## config.mk

```make
export PLATFORM = asap7
export DESIGN_NAME = result_scoreboard_flat
export DESIGN_NICKNAME = d
export VERILOG_FILES = /design/src/rtl/result_scoreboard_if.sv /design/src/rtl/result_scoreboard.sv /design/src/flat_wrapper.sv
export SDC_FILE = /design/constraint.sdc
export NUM_CORES = 1
export LEC_CHECK = 0
export ABC_AREA = 1
export BUFFER_PORTS_ARGS = -buffer_cell BUFx2_ASAP7_75t_R
export CAP_MARGIN = 30
export CELL_PAD_IN_SITES_DETAIL_PLACEMENT = 0
export CELL_PAD_IN_SITES_GLOBAL_PLACEMENT = 2
export CORE_MARGIN = 2.5
export CORE_UTILIZATION = 23
export CORNER = BC
export DETAILED_ROUTE_END_ITERATION = 16
export PLACE_DENSITY = 0.65
export RECOVER_POWER = 100
export SLEW_MARGIN = 25
export SYNTH_ARGS = -nofsm -noshare
export SYNTH_HDL_FRONTEND = slang
export SYNTH_SLANG_ARGS = --single-unit
```

## constraint.sdc

```tcl
# times in ps, capacitances in fF
create_clock -name clk -period 240 [get_ports clk]
set_input_delay 24 -clock clk [delete_from_list [all_inputs] [get_ports clk]]
set_output_delay 24 -clock clk [all_outputs]
set_load 5 [all_outputs]
```

## src/rtl/result_scoreboard_if.sv

```systemverilog
// rtl/result_scoreboard_if.sv - golden, DUT result and comparator handshakes of result_scoreboard
interface result_scoreboard_if #(
    parameter int WIDTH = 32
);
    logic             gold_valid;
    logic             gold_ready;
    logic [WIDTH-1:0] gold_data;
    logic             res_valid;
    logic             res_ready;
    logic [WIDTH-1:0] res_data;
    logic [WIDTH-1:0] test_result;
    logic [WIDTH-1:0] gold_result;
    logic             cmp_valid;
    logic             match;

    modport master (
        output gold_valid, gold_data, res_valid, res_data, match,
        input  gold_ready, res_ready, test_result, gold_result, cmp_valid
    );

    modport slave (
        input  gold_valid, gold_data, res_valid, res_data, match,
        output gold_ready, res_ready, test_result, gold_result, cmp_valid
    );
endinterface

```

## src/rtl/result_scoreboard.sv

```systemverilog
// rtl/result_scoreboard.sv - pairs DUT results with stored goldens, counts checks and mismatches
module result_scoreboard #(
    parameter int WIDTH       = 32,
    parameter int DEPTH       = 8,
    parameter int NUM_VECTORS = 16,
    parameter int CNT_W       = 16
) (
    input  logic               clk,
    input  logic               reset,
    input  logic               start,
    result_scoreboard_if.slave bus,
    output logic               busy,
    output logic               done,
    output logic               pass,
    output logic [CNT_W-1:0]   checked_count,
    output logic [CNT_W-1:0]   error_count,
    output logic               first_err_valid,
    output logic [CNT_W-1:0]   first_err_idx
);
    localparam int AW = $clog2(DEPTH);

    typedef enum logic [1:0] {S_IDLE, S_RUN, S_CHECK, S_DONE} state_t;

    state_t           state_q, state_d;
    logic [WIDTH-1:0] mem [DEPTH];
    logic [AW:0]      wr_ptr, rd_ptr;
    logic             full, empty, push;
    logic             take, clear_cnt, res_ready_c, cmp_valid_c;
    logic [WIDTH-1:0] test_q, gold_q;

    // Extra pointer bit distinguishes full from empty when the indices coincide.
    assign empty = (wr_ptr == rd_ptr);
    assign full  = (wr_ptr[AW] != rd_ptr[AW]) && (wr_ptr[AW-1:0] == rd_ptr[AW-1:0]);
    assign push  = bus.gold_valid && !full;

    assign bus.gold_ready  = !full;
    assign bus.res_ready   = res_ready_c;
    assign bus.cmp_valid   = cmp_valid_c;
    assign bus.test_result = test_q;
    assign bus.gold_result = gold_q;

    assign busy = (state_q == S_RUN) || (state_q == S_CHECK);
    assign done = (state_q == S_DONE);
    assign pass = done && (error_count == '0);

    always_ff @(posedge clk) begin
        if (reset) state_q <= S_IDLE;
        else       state_q <= state_d;
    end

    always_comb begin
        state_d     = state_q;
        res_ready_c = 1'b0;
        cmp_valid_c = 1'b0;
        take        = 1'b0;
        clear_cnt   = 1'b0;
        case (state_q)
            S_IDLE, S_DONE: begin
                if (start) begin
                    clear_cnt = 1'b1;
                    state_d   = S_RUN;
                end
            end
            S_RUN: begin
                res_ready_c = !empty;
                if (bus.res_valid && !empty) begin
                    take    = 1'b1;
                    state_d = S_CHECK;
                end
            end
            S_CHECK: begin
                cmp_valid_c = 1'b1;
                // checked_count still holds the pre-increment value here.
                state_d = (checked_count == CNT_W'(NUM_VECTORS - 1)) ? S_DONE : S_RUN;
            end
            default: state_d = S_IDLE;
        endcase
    end

    always_ff @(posedge clk) begin
        if (push) mem[wr_ptr[AW-1:0]] <= bus.gold_data;
    end

    always_ff @(posedge clk) begin
        if (reset) begin
            wr_ptr          <= '0;
            rd_ptr          <= '0;
            test_q          <= '0;
            gold_q          <= '0;
            checked_count   <= '0;
            error_count     <= '0;
            first_err_valid <= 1'b0;
            first_err_idx   <= '0;
        end else begin
            if (push) wr_ptr <= wr_ptr + 1'b1;
            if (take) begin
                rd_ptr <= rd_ptr + 1'b1;
                test_q <= bus.res_data;
                gold_q <= mem[rd_ptr[AW-1:0]];
            end
            if (clear_cnt) begin
                checked_count   <= '0;
                error_count     <= '0;
                first_err_valid <= 1'b0;
                first_err_idx   <= '0;
            end else if (cmp_valid_c) begin
                checked_count <= checked_count + 1'b1;
                if (!bus.match) begin
                    if (error_count != '1) error_count <= error_count + 1'b1;
                    if (!first_err_valid) begin
                        first_err_valid <= 1'b1;
                        first_err_idx   <= checked_count;
                    end
                end
            end
        end
    end
endmodule

```

## src/flat_wrapper.sv

```systemverilog
// flat-port wrapper written by rule: the top's interface ports become plain ports
module result_scoreboard_flat 
#(
    parameter int WIDTH       = 32,
    parameter int DEPTH       = 8,
    parameter int NUM_VECTORS = 16,
    parameter int CNT_W       = 16
)
  (clk, reset, start, busy, done, pass, checked_count, error_count, first_err_valid, first_err_idx, bus_gold_valid, bus_gold_data, bus_res_valid, bus_res_data, bus_match, bus_gold_ready, bus_res_ready, bus_test_result, bus_gold_result, bus_cmp_valid);
  result_scoreboard_if #(.WIDTH(WIDTH)) bus_i ();
  input  logic clk;
  input  logic reset;
  input  logic start;
  output logic busy;
  output logic done;
  output logic pass;
  output logic [CNT_W-1:0] checked_count;
  output logic [CNT_W-1:0] error_count;
  output logic first_err_valid;
  output logic [CNT_W-1:0] first_err_idx;
  input wire logic [$bits(bus_i.gold_valid)-1:0] bus_gold_valid;
  input wire logic [$bits(bus_i.gold_data)-1:0] bus_gold_data;
  input wire logic [$bits(bus_i.res_valid)-1:0] bus_res_valid;
  input wire logic [$bits(bus_i.res_data)-1:0] bus_res_data;
  input wire logic [$bits(bus_i.match)-1:0] bus_match;
  output wire logic [$bits(bus_i.gold_ready)-1:0] bus_gold_ready;
  output wire logic [$bits(bus_i.res_ready)-1:0] bus_res_ready;
  output wire logic [$bits(bus_i.test_result)-1:0] bus_test_result;
  output wire logic [$bits(bus_i.gold_result)-1:0] bus_gold_result;
  output wire logic [$bits(bus_i.cmp_valid)-1:0] bus_cmp_valid;
  assign bus_i.gold_valid = bus_gold_valid;
  assign bus_i.gold_data = bus_gold_data;
  assign bus_i.res_valid = bus_res_valid;
  assign bus_i.res_data = bus_res_data;
  assign bus_i.match = bus_match;
  assign bus_gold_ready = bus_i.gold_ready;
  assign bus_res_ready = bus_i.res_ready;
  assign bus_test_result = bus_i.test_result;
  assign bus_gold_result = bus_i.gold_result;
  assign bus_cmp_valid = bus_i.cmp_valid;
  result_scoreboard #(.WIDTH(WIDTH), .DEPTH(DEPTH), .NUM_VECTORS(NUM_VECTORS), .CNT_W(CNT_W)) u_core (.clk(clk), .reset(reset), .start(start), .bus(bus_i), .busy(busy), .done(done), .pass(pass), .checked_count(checked_count), .error_count(error_count), .first_err_valid(first_err_valid), .first_err_idx(first_err_idx));
endmodule
```

== Yosys cells after proc, flatten, opt, wreduce, memory -nomap -nowiden ==
Memory sizes are Yosys's and may differ from the RTL's. A register that Yosys moved wholly into a read port is not among the register bits.
Cells that the tools add are included.

* Muxes and demuxes: 12
* Reductions and logical operators: 15
* Add/sub/neg operators: 4
* Bitwise gates (word level): 2
* Eq/ne operators: 10

{| class="wikitable"
|+ Operators with widths
! kind !! number
|-
| adder 16 x 1 -> 16 bit, second input constant || 2
|-
| == test 16 x 4 -> 1 bit, second input constant || 1
|-
| logical NOT 16 bit || 1
|-
| inequality test 16 bit, second input constant || 1
|-
| adder 4 x 1 -> 4 bit, second input constant || 2
|-
| two-way mux 1 bit || 8
|-
| two-way mux 2 bit || 3
|-
| one-hot mux 2 bit (3 select lines) || 1
|-
| AND reduction 3 bit || 2
|-
| == test 2 bit, second input constant || 2
|-
| == test 4 bit || 1
|-
| logical AND 1 bit || 4
|-
| inequality test 2 bit, second input constant || 2
|-
| AND reduction 2 bit || 2
|-
| OR reduction 2 bit || 2
|-
| == test 3 bit || 1
|-
| == test 2 x 1 -> 1 bit, second input constant || 1
|-
| logical NOT 1 bit || 2
|-
| logical NOT 2 bit || 1
|-
| NOT 1 bit || 2
|-
| logical OR 1 bit || 1
|-
| inequality test 1 bit || 1
|}

* Input port bits: 70
* Memory bits (writable): 256
* Register bits: 91
* Memories: 1
* Output and inout bits: 119

{| class="wikitable"
|+ Memories
! name !! words !! width !! read ports !! clocked after memory_dff !! wr ports !! RTL line !! text
|-
| u_core.mem || 8 || 32 || 1 || 1 || 1 || result_scoreboard.sv:25 || <nowiki>logic [WIDTH-1:0] mem [DEPTH];</nowiki>
|}

== Depth between registers and ports, before layout ==
Gate-level depths: netlist (run 1).

* Depth in word-level cells: 6
* Gate-level depth with buffers: 10

== Least setup slack after synthesis (run 1) ==
Ideal clock, no wire load.

* Path kind: reg-to-reg
* Start point: reg u_core.state_q[1]
* End point: reg u_core.checked_count[5]
* Arrival: 202.7 ps
* Path buffers: 2
* Required time: 224.8 ps
* Cell stages (with the launch flop): 8
* Setup slack: 22.1 ps
* Cells stage by stage: DFFHQNx1 > INVx1 > NAND2x1 > NAND2x1 > OA21x2 > BUFx3 > BUFx3 > OA211x2

* Word-level cells in the longest chain between the ends: 4
* Elaborated cells on any way between the ends: 7
* Classes of those cells: eq/ne (2); mux (2); reduce/logical (3)

{| class="wikitable"
|+ RTL lines
! element !! RTL line !! text
|-
| start: declaration || result_scoreboard.sv:24 || <nowiki>state_t state_q, state_d;</nowiki>
|-
| start signal: assignment || result_scoreboard.sv:48 || <nowiki>else state_q <= state_d;</nowiki>
|-
| == test 2 bit or logical NOT 2 bit (tied branches) || result_scoreboard.sv:57 || <nowiki>case (state_q)</nowiki>
|-
| OR reduction 2 bit || result_scoreboard.sv:57 ||
|-
| two-way mux 1 bit || result_scoreboard.sv:57 ||
|-
| OR reduction 2 bit (no source line) || - ||
|-
| end signal: assignment || result_scoreboard.sv:107 || <nowiki>checked_count <= checked_count + 1'b1;</nowiki>
|-
| end: declaration || result_scoreboard.sv:15 || <nowiki>output logic [CNT_W-1:0] checked_count,</nowiki>
|}

Parallel ways exist; a longest one is shown, timed or not.
A chain may end at the register's enable or synchronous reset.

== Final worst setup path (run 1) ==
* Start point: reg u_core.wr_ptr[2]
* End point: mem u_core.mem[2][3]

* Word-level cells in the longest chain between the ends: 6

{| class="wikitable"
|+ RTL lines
! element !! RTL line !! text
|-
| start: declaration || result_scoreboard.sv:26 || <nowiki>logic [AW:0] wr_ptr, rd_ptr;</nowiki>
|-
| start signal: assignment || result_scoreboard.sv:95 || <nowiki>if (push) wr_ptr <= wr_ptr + 1'b1;</nowiki>
|-
| == test 3 bit || result_scoreboard.sv:33 || <nowiki>assign full = (wr_ptr[AW] != rd_ptr[AW]) && (wr_ptr[AW-1:0] == rd_ptr[AW-1:0]);</nowiki>
|-
| logical AND 1 bit || result_scoreboard.sv:33 ||
|-
| logical NOT 1 bit || result_scoreboard.sv:34 || <nowiki>assign push = bus.gold_valid && !full;</nowiki>
|-
| logical AND 1 bit || result_scoreboard.sv:34 ||
|-
| two-way mux 1 bit || result_scoreboard.sv:81 || <nowiki>if (push) mem[wr_ptr[AW-1:0]] <= bus.gold_data;</nowiki>
|-
| two-way mux 1 bit (not written as such) || result_scoreboard.sv:81 ||
|-
| end: declaration || result_scoreboard.sv:25 ||
|}

Parallel ways exist; a longest one is shown, timed or not.

==> impl_metrics.toml, run 1 <==
[outcome]
violations = "negative setup slack"
status = "finished with violations"

[route]
first_iter_violations = 171
drc = 0
via_count = 19900
wl_per_cell_um = 2.42
vias_per_cell = 6.62
drt_pass1_iterations = 4
routed_wl_um = 7250
detail-route-antenna-nets = 0

[yosys]
synthCells = 2194
ys_async_sr_fraction_pct = 0
synth-compound-area-share_pct = 29.9
synthAdderAreaFrac_pct = 0
synthFlopType = "DFFHQNx1"
yosysTopAreaCellShare_pct = 40.1
syn_nets = 2264
synth_simple_gate_area_share_pct = 20.5
synth_comb_area_leader = "compound AO/OA/AOI/OAI gates"
seq_area_frac_synth_pct = 40.1
synth-xor-area-share_pct = 0.714
yosys_warnings = 1
synth_top_area_cell = "DFFHQNx1"
postSynthAreaPerCell_um2 = 0.126
synth.top_cells.by_area = "DFFHQNx1, OAI21x1, NOR2x1"
synth_seq_cells = 379
synth.most_common_cell = "DFFHQNx1"
ys_types = 31
netlist_area_um2 = 276
synth_common_cells = "DFFHQNx1, OAI21x1, NOR2x1"

[setup_path]
crit_slowest_cell = "DFFHQNx1"
endpoint = "u_core.mem[2][3]"
startpoint = "u_core.wr_ptr[2]"
cp_slowest_stage_delay_ps = 42
path_cells = "BUFx2 -> XOR2x1 -> NOR2x1 -> AOI21x1 -> BUFx2 -> NAND2x1 -> INVx2 -> NAND2x2 -> BUFx4f -> OAI21x1"
rr_startpoint = "u_core.wr_ptr[2]"
cp.arrival_ps = 309
cp_max_fo = 21
ff2ff_setup_slack_ps = -7
required_ps = 302
cp_common_cell = "BUFx2"
reg2reg_depth = 10
r2r_end = "u_core.mem[2][3]"
critPathKind = "flop to flop"
startpoint_type = "flop"
critPathCaptureType = "flop"

[power]
clkPwrFrac_pct = 30.1
switching_share_pct = 29.6
power_frac_comb_pct = 23.5
total_power_w = 0.00688
leakage_nw = 209
intPower_w = 0.00484
power_density_nw_per_um2 = 20700
pwr-share-seq_pct = 46.4
switchingPower_w = 0.00204
ir_drop_mv = 10.4

[sta]
finalCritPeriodShare_pct = 103
slew_viol_final = 0
slew_headroom_pct = 57.8
report.final.hold_viol_count = 0
min_period_ps = 247
layout_setup_ws_ps = -7.16
fmax_ghz = 4.05
finClkSkew_ps = 9.75
rsz0062_at_grt = "true"
worst_pin_slew_ps = 135
setup_viol = 77

[job]
maxCapViolations = 0

[die]
rows = 127
initial_core_util_pct = 23.3
core_area_um2 = 1190
io_pins = 189
die-height_um = 39.6
die_w_um = 39.6
die-area_um2 = 1570

[global_routing]
track_usage_pct = 5.42
grt_overflow = 0
grt_first_pass_wirelength_um = 10900
grt_max_degree = 45
grt_pass1_vias = 18600

[clock_network]
cts_buffers = 24
htree_levels = 1
clkTransAtPathRegs_ps = 15
cts_sinks = 379
cts_buffer_depth = 3
cts_root_buf = "BUFx8"
clk_latency_ps = 77
cts_tree = "built"

[placement]
place_area_um2 = 298
gp_congestion = 0.546
dp.cells = 2647
dpl.hpwl_um = 5070
io_buffers = 188

[finish]
layout-drive-gt1-share_pct = 34.6
syn_to_final_growth_pct = 20.4
antenna_cells = 0
fin_area_um2 = 332
finalNonFillerCells = 2999
nets = 2734

[min_path]
hp-class = "primary input to flop"
## through the flow
| stage | hold slack [ps] | setup WS, ps | utilization, % | setup TNS, ps |
|---|---|---|---|---|
| after floorplan | 27.3 | 22.1 | - | 0 |
| after global placement | 40.6 | 2.13 | 25.2 | 0 |
| after detailed placement | 41.3 | 5.26 | 25.2 | 0 |
| after CTS | 0.0346 | -14.7 | 27.9 | -27.3 |
| after global routing | 0.751 | -14.6 | 28.0 | -1347 |
| final | 6.38 | -7.16 | 28.0 | -201 |
## routing by layer
layer	share of wire, %	vias up	global-route usage [%]	routed length [µm]
M3	46	666	10.6	3330
M5	2.3	2	0.947	169
M4	6.9	100	1.33	501
M1	-	7930	-	-
M6	0	0	0	0
M2	45	11200	13.4	3250
M7	0	-	0	0
## cells by family after synthesis
logic type,after synthesis
xor+xnor,12
flops,379
buf+inv,420
simple gates,631
compound gates,752
## final cells by class
| type | count | area, µm² |
|---|---|---|
| inverters | 272 | 12.1 |
| multi-input cells | 1395 | 141 |
| fillers | 5346 | 853 |
| flip-flops and latches | 379 | 111 |
| well taps | 318 | 9.27 |
| clock inverters | 7 | 1.44 |
| clock buffers | 36 | 9.32 |
| repair buffers | 592 | 48.0 |
## worst min path at each step
stage,from,endpoint,slack (ps),cells after the start
3_5_place_dp,bus_res_data[1],u_core.bus.test_result[1],41,3
3_3_place_gp,bus_res_data[2],u_core.bus.test_result[2],41,3
5_1_grt,bus_gold_data[12],u_core.mem[0][12],0.8,5
2_1_floorplan,bus_res_data[22],u_core.bus.test_result[22],27,2
6_report,bus_gold_data[21],u_core.mem[5][21],6,5
4_1_cts,bus_gold_data[12],u_core.mem[1][12],0.03,5
## state kept, by name (all words and copies together) (netlist names)
name,cells
u_core.bus.test_result,32
u_core.rd_ptr,4
u_core.error_count,16
u_core.bus.gold_result,32
u_core.state_q,2
u_core.first_err_valid,1
u_core.wr_ptr,4
u_core.mem,256
u_core.first_err_idx,16
u_core.checked_count,16
## power groups by stage
stage / clock network [W] / registers, W / logic [W]
after floorplan: 0 / 0.00325 / 0.00127
final: 0.00207 / 0.00319 / 0.00161
after detailed placement: 0 / 0.00327 / 0.00148
after global routing: 0.00219 / 0.00321 / 0.00170
after CTS: 0.00211 / 0.00320 / 0.00162
after global placement: 0 / 0.00327 / 0.00147
## critical path, delay by kind of cell, from the launching register on
kind / cells / cell delay [ps]
buffers and inverters: 4 / 84
and+or+nand+nor: 3 / 39
AOI/OAI and AO/OA: 2 / 30
xor gates and xnor gates: 1 / 16
DFF: 1 / 42
## cell usage in the layout (no fill, tap or decap), types with 2 or more instances in the layout
cell | netlist | layout
NAND2x2 | 8 | 10
BUFx3 | 14 | 55
BUFx6f | 6 | 29
AND4x1 | 4 | 4
DFFHQNx1 | 379 | 376
AOI211x1 | 2 | 2
BUFx12f | 0 | 5
BUFx2 | 109 | 497
XOR2x2 | 5 | 5
OAI21x1 | 340 | 340
NOR2x1 | 306 | 304
NOR2x2 | 1 | 3
BUFx8 | 0 | 3
AND3x1 | 20 | 20
XNOR2x2 | 4 | 4
AND2x2 | 14 | 13
BUFx12 | 0 | 4
BUFx16f | 0 | 21
NAND3x1 | 5 | 5
INVx1 | 270 | 264
INVx2 | 1 | 5
BUFx4f | 19 | 9
DFFHQNx2 | 0 | 2
AO21x1 | 69 | 69
XOR2x1 | 3 | 3
NAND2x1 | 264 | 262
OA211x2 | 17 | 17
NOR3x1 | 5 | 5
AOI21x1 | 95 | 95
INVx3 | 1 | 5
OA21x2 | 228 | 228
BUFx24 | 0 | 2
BUFx10 | 0 | 3
## what timing repair did
action	in CTS	in global routing
hold endpoints to repair	316	1
setup buffers	8	10
setup endpoints to repair	5	154
hold buffers	290	1
pin swaps	1	9
gates resized for setup	18	29
Note: power is estimated with default switching activity, not from simulation.
==> run 2: changes to the inputs <==
--- a/config.mk
+++ b/config.mk
@@ -8,13 +8,11 @@
 export ABC_AREA = 1
 export BUFFER_PORTS_ARGS = -buffer_cell BUFx2_ASAP7_75t_R
 export CAP_MARGIN = 30
-export CELL_PAD_IN_SITES_DETAIL_PLACEMENT = 0
-export CELL_PAD_IN_SITES_GLOBAL_PLACEMENT = 2
 export CORE_MARGIN = 2.5
 export CORE_UTILIZATION = 23
 export CORNER = BC
 export DETAILED_ROUTE_END_ITERATION = 16
-export PLACE_DENSITY = 0.65
+export PLACE_DENSITY = 0.51
 export RECOVER_POWER = 100
 export SLEW_MARGIN = 25
 export SYNTH_ARGS = -nofsm -noshare
==> run 2 against run 1 <==
Wire length decreased by 3.2%; register-to-register slack worse by 3 ps; clock skew down 0.94 ps; final area grew 0.68%; first-iteration DRC count rose by 27%; final cell count decreased by 0.37%; die area stayed put; the run still ends with negative setup slack unresolved; largest cell class unchanged; critical path depth did not move; global-route usage fell by 0.19 points.
==> impl_metrics.toml, run 2 (synthesis gave the netlist of run 1 again) <==
[clock_network]
clk_latency_ps = 77
cts_buffers = 23
cts_buffer_depth = 3
cts_root_buf = "BUFx8"
cts_tree = "built"
cts_sinks = 379
htree_levels = 1
clkTransAtPathRegs_ps = 15

[global_routing]
track_usage_pct = 5.23
grt_first_pass_wirelength_um = 10500
grt_overflow = 0
grt_pass1_vias = 17900
grt_max_degree = 50

[finish]
fin_area_um2 = 334
nets = 2723
antenna_cells = 0
layout_commonest_cell = "BUFx2"
fillCellCount = 5332
syn_to_final_growth_pct = 21.2
largest_reg_flops = 256
final_cell_mix = "BUFx2, DFFHQNx1, OAI21x1"
layout-drive-gt1-share_pct = 35.1

[sta]
slew_headroom_pct = 65.8
report.final.hold_viol_count = 0
slew_viol_final = 0
layout_setup_ws_ps = -10.6
finClkSkew_ps = 8.81
worst_pin_slew_ps = 110
setup_viol = 10
finalCritPeriodShare_pct = 104
fmax_ghz = 3.99
whs_ps = 5.88
min_period_ps = 251
rsz0062_at_grt = "true"

[die]
initial_core_util_pct = 23.3
core_area_um2 = 1190
rows = 127
die-area_um2 = 1570
die_w_um = 39.6
die-height_um = 39.6
io_pins = 189

[setup_path]
ff2ff_setup_slack_ps = -11
cp.arrival_ps = 315
r2r_end = "u_core.mem[1][9]"
cp_common_cell = "BUFx3"
cp_num_buf_inv = 4
critPathKind = "flop to flop"
startpoint = "u_core.rd_ptr[0]"
crit_slowest_cell = "DFFHQNx3"
startpoint_type = "flop"
cp_slowest_stage_delay_ps = 48
cp_max_fo = 28
rr_startpoint = "u_core.rd_ptr[0]"
cp.depth = 10
critPathCaptureType = "flop"
required_ps = 304
path_cells = "BUFx3 -> XOR2x1 -> NOR2x2 -> AOI21x1 -> BUFx3 -> BUFx3 -> NAND2x2 -> BUFx12f -> NAND2x1 -> OA21x2"
endpoint = "u_core.mem[1][9]"
cp_top_family = "buffers and inverters"
reg2reg_depth = 10

[route]
route.m3.wl_um = 3000
wl_m4_um = 570
vias_per_cell = 6.53
drt_pass1_iterations = 4
via_count = 19500
drc = 0
wl_per_cell_um = 2.35
detail-route-antenna-nets = 0
m2Wirelength_um = 3230
routed_wl_um = 7020
first_iter_violations = 218

[power]
ir_drop_mv = 7.93
power_density_nw_per_um2 = 20700
leakage_nw = 215

[job]
maxCapViolations = 0

[min_path]
hp-class = "primary input to flop"

[placement]
gp_congestion = 0.536
dpl.hpwl_um = 4840
place_area_um2 = 297
io_buffers = 188

[outcome]
violations = "negative setup slack"
status = "finished with violations"
==> run 2: worst min-delay path by stage <==
stage | startpoint | end | depth (start not counted)
3_3_place_gp | bus_res_data[21] | u_core.bus.test_result[21] | 3
2_1_floorplan | bus_res_data[22] | u_core.bus.test_result[22] | 2
5_1_grt | bus_gold_data[7] | u_core.mem[1][7] | 5
3_5_place_dp | bus_res_data[24] | u_core.bus.test_result[24] | 3
6_report | bus_gold_data[14] | u_core.mem[5][14] | 5
4_1_cts | bus_res_data[1] | u_core.bus.test_result[1] | 7
==> run 2: power breakdown <==
part / switching, W / internal, W
logic: 0.000841 / 0.000782
registers: 0.000244 / 0.00295
clock network: 0.000953 / 0.00116
total: 0.00204 / 0.00489
==> run 2: timing repair <==
item | CTS | global route
pin swaps | 7 | 16
setup buffers | 9 | 10
hold buffers | 282 | 1
gates cloned | 0 | 3
endpoints found under the hold margin | 313 | 1
gates resized for setup | 21 | 54
endpoints found under the setup margin | 4 | 117
==> run 2: final cells by class <==
type / instances / area (µm²) / area share (%)
well taps: 318 / 9.27 / 2.77
inverters: 272 / 12.1 / 3.63
flip-flops and latches: 379 / 111 / 33.1
multi-input cells: 1395 / 143 / 42.6
clock buffers: 35 / 9.55 / 2.86
repair buffers: 582 / 49.0 / 14.7
clock inverters: 7 / 1.27 / 0.379
==> run 2: per-layer routing <==
metal  GRT usage, %  vias to the layer above  share of wire [%]
M1                -                     7908                  -
M2             13.3                    10900                 46
M3             9.43                      625                 43
M4             1.70                       99                8.1
M5             1.13                        0                3.0
M6                0                        0                  0
M7                0                        -                  0
==> run 2: metrics by stage <==
stage               utilization [%]  total power (W)  setup WS (ps)  instances  setup TNS (ps)
floorplan                         -          0.00452           22.1       2194               0
CTS                            27.9          0.00695          -5.21       2974           -10.6
global placement               25.1          0.00473           16.3       2642               0
global route                   28.2          0.00715          -12.8       2988            -194
detailed placement             25.1          0.00473           14.3       2642               0
finish                         28.2          0.00693          -10.6       2988           -61.3
==> run 2: worst reg2reg max path, stage by stage (launching register included) <==
cell	delay [ps]
DFFHQNx3	48
BUFx3	16
XOR2x1	18
NOR2x2	12
AOI21x1	14
BUFx3	19
BUFx3	16
NAND2x2	10
BUFx12f	16
NAND2x1	55
OA21x2	18
==> run 3: changes to the inputs <==
--- a/config.mk
+++ b/config.mk
@@ -9,10 +9,10 @@
 export BUFFER_PORTS_ARGS = -buffer_cell BUFx2_ASAP7_75t_R
 export CAP_MARGIN = 30
 export CORE_MARGIN = 2.5
-export CORE_UTILIZATION = 23
+export CORE_UTILIZATION = 55
 export CORNER = BC
 export DETAILED_ROUTE_END_ITERATION = 16
-export PLACE_DENSITY = 0.51
+export PLACE_DENSITY = 0.87
 export RECOVER_POWER = 100
 export SLEW_MARGIN = 25
 export SYNTH_ARGS = -nofsm -noshare
==> run 3 against run 2 <==
The run still ends with negative setup slack unresolved; clock power decreased by 18%; first-iteration DRC count is 33% higher; flip-flop and latch count unchanged; clock-buffer cell count is 8 lower; critical path depth unchanged; global-route usage up 4.3 points; sequential power about the same; final cell count fell by 7.0%; via count up 2.4%; wire length is 13% lower; largest power group unchanged; highest routed layer unchanged.
==> impl_metrics.toml, run 3 (synthesis gave the netlist of run 1 again) <==
[route]
drt_pass1_iterations = 4
wl_per_cell_um = 2.20
via_count = 20000
vias_per_cell = 7.19
m2Wirelength_um = 2240
first_iter_violations = 290
wl_m4_um = 714
drc = 0
routed_wl_um = 6100
detail-route-antenna-nets = 0
route.m3.wl_um = 3000

[min_path]
hp-class = "primary input to flop"
hp-start = "bus_gold_data[31]"
hold_depth = 4
hold_end = "u_core.mem[7][31]"

[global_routing]
grt_pass1_vias = 18600
grt_overflow = 0
track_usage_pct = 9.55
grt_max_degree = 70
grt_first_pass_wirelength_um = 9660

[die]
rows = 82
io_pins = 189
die_w_um = 27.4
core_area_um2 = 495
die-area_um2 = 750
die-height_um = 27.4
initial_core_util_pct = 55.7

[clock_network]
cts_buffers = 20
cts_tree = "built"
cts_buffer_depth = 3
clkTransAtPathRegs_ps = 16
cts_root_buf = "BUFx8"
htree_levels = 1
cts_sinks = 379
clk_latency_ps = 71

[setup_path]
startpoint_type = "flop"
required_ps = 298
ff2ff_setup_slack_ps = -13
cp.arrival_ps = 310
critPathKind = "flop to flop"
rr_startpoint = "u_core.rd_ptr[3]"
cp_max_fo = 16
r2r_end = "u_core.mem[3][10]"
reg2reg_depth = 10
critPathCaptureType = "flop"

[sta]
fmax_ghz = 3.96
finalCritPeriodShare_pct = 105
rsz0062_at_grt = "true"
min_period_ps = 253
worst_pin_slew_ps = 142
slew_viol_final = 0
report.final.hold_viol_count = 0
setup_viol = 11
slew_headroom_pct = 55.7
layout_setup_ws_ps = -12.6
fin_setup_tns_ps = -54.8
finClkSkew_ps = 8.20

[finish]
syn_to_final_growth_pct = 16.2
finalNonFillerCells = 2778
nets = 2673
layout-drive-gt1-share_pct = 33.1
layout_commonest_cell = "BUFx2"
largest_reg_flops = 256
register_area_um2 = 111
multi_input_area_um2 = 142
final_cell_mix = "BUFx2, DFFHQNx1, OAI21x1"
fin_area_um2 = 321
finish.utilization_pct = 64.8
antenna_cells = 0
fillCellCount = 2243

[power]
leakage_nw = 203
power_density_nw_per_um2 = 20400
ir_drop_mv = 9.19

[outcome]
violations = "negative setup slack"
status = "finished with violations"

[placement]
dp.cells = 2489
gp_congestion = 0.569
io_buffers = 188
place_area_um2 = 293
dpl.hpwl_um = 4120

[job]
maxCapViolations = 0
-- run 3: cell types whose count changed in the layout (fill, tap and decap cells not counted), sizes merged --
cell,before,now
BUF,617,562
CKINVDC,2,0
INV,277,278
-- run 3: final cells by class --
type / count / share of cell area, %
inverters: 272 / 3.76
repair buffers: 535 / 13.6
flip-flops and latches: 379 / 34.5
multi-input cells: 1395 / 44.2
clock inverters: 6 / 0.164
clock buffers: 27 / 2.33
well taps: 164 / 1.49
-- run 3: power breakdown --
| group | switching (W) | total (W) | internal (W) |
|---|---|---|---|
| Clock | 0.000843 | 0.00173 | 0.000891 |
| Combinational | 0.000839 | 0.00160 | 0.000763 |
| Sequential | 0.000249 | 0.00319 | 0.00295 |
| Total | 0.00193 | 0.00653 | 0.00460 |
-- run 3: worst max-delay path by stage --
stage                                  from  cells after the start                         end
after floorplan           u_core.state_q[1]                      7     u_core.checked_count[5]
final                      u_core.rd_ptr[3]                     10           u_core.mem[3][10]
after global placement     u_core.rd_ptr[0]                      9  u_core.bus.gold_result[28]
after detailed placement   u_core.rd_ptr[0]                      9  u_core.bus.gold_result[28]
after global routing       u_core.wr_ptr[1]                     11           u_core.mem[3][10]
after CTS                  u_core.wr_ptr[0]                      5               bus_res_ready
-- run 3: metrics by stage --
stage | setup WS (ps) | power, W | hold WS (ps)
6_report | -12.6 | 0.00653 | 3.47
5_1_grt | -14.8 | 0.00669 | 0.201
4_1_cts | -1.33 | 0.00651 | 0.0669
3_5_place_dp | 20.9 | 0.00473 | 40.9
3_3_place_gp | 22.7 | 0.00470 | 40.8
2_1_floorplan | 22.1 | 0.00452 | 27.3
-- run 3: metal layers --
layer  global-route usage, %  part of all wire [%]  vias up
M7                         0                     0        -
M6                         0                     0        0
M5                      1.65                   2.4        0
M4                      2.29                    12      138
M3                      20.0                    49     1217
M2                      22.1                    37    10800
M1                         -                     -     7801
-- run 3: critical path, stage by stage, from the launching register on --
cell	delay, ps
DFFHQNx1	46
XNOR2x2	32
NOR2x2	10
AOI21x1	10
BUFx6f	16
BUFx3	15
BUFx3	16
NAND2x2	26
BUFx6f	25
OA21x2	20
BUFx2	12
-- run 3: timing repair --
action / 4_1_cts / 5_1_grt
pin swaps: 0 / 6
hold buffers: 242 / 0
setup buffers: 0 / 13
gates cloned: 0 / 1
setup endpoints to repair: 2 / 56
gates resized for setup: 4 / 11
endpoints found under the hold margin: 295 / 0
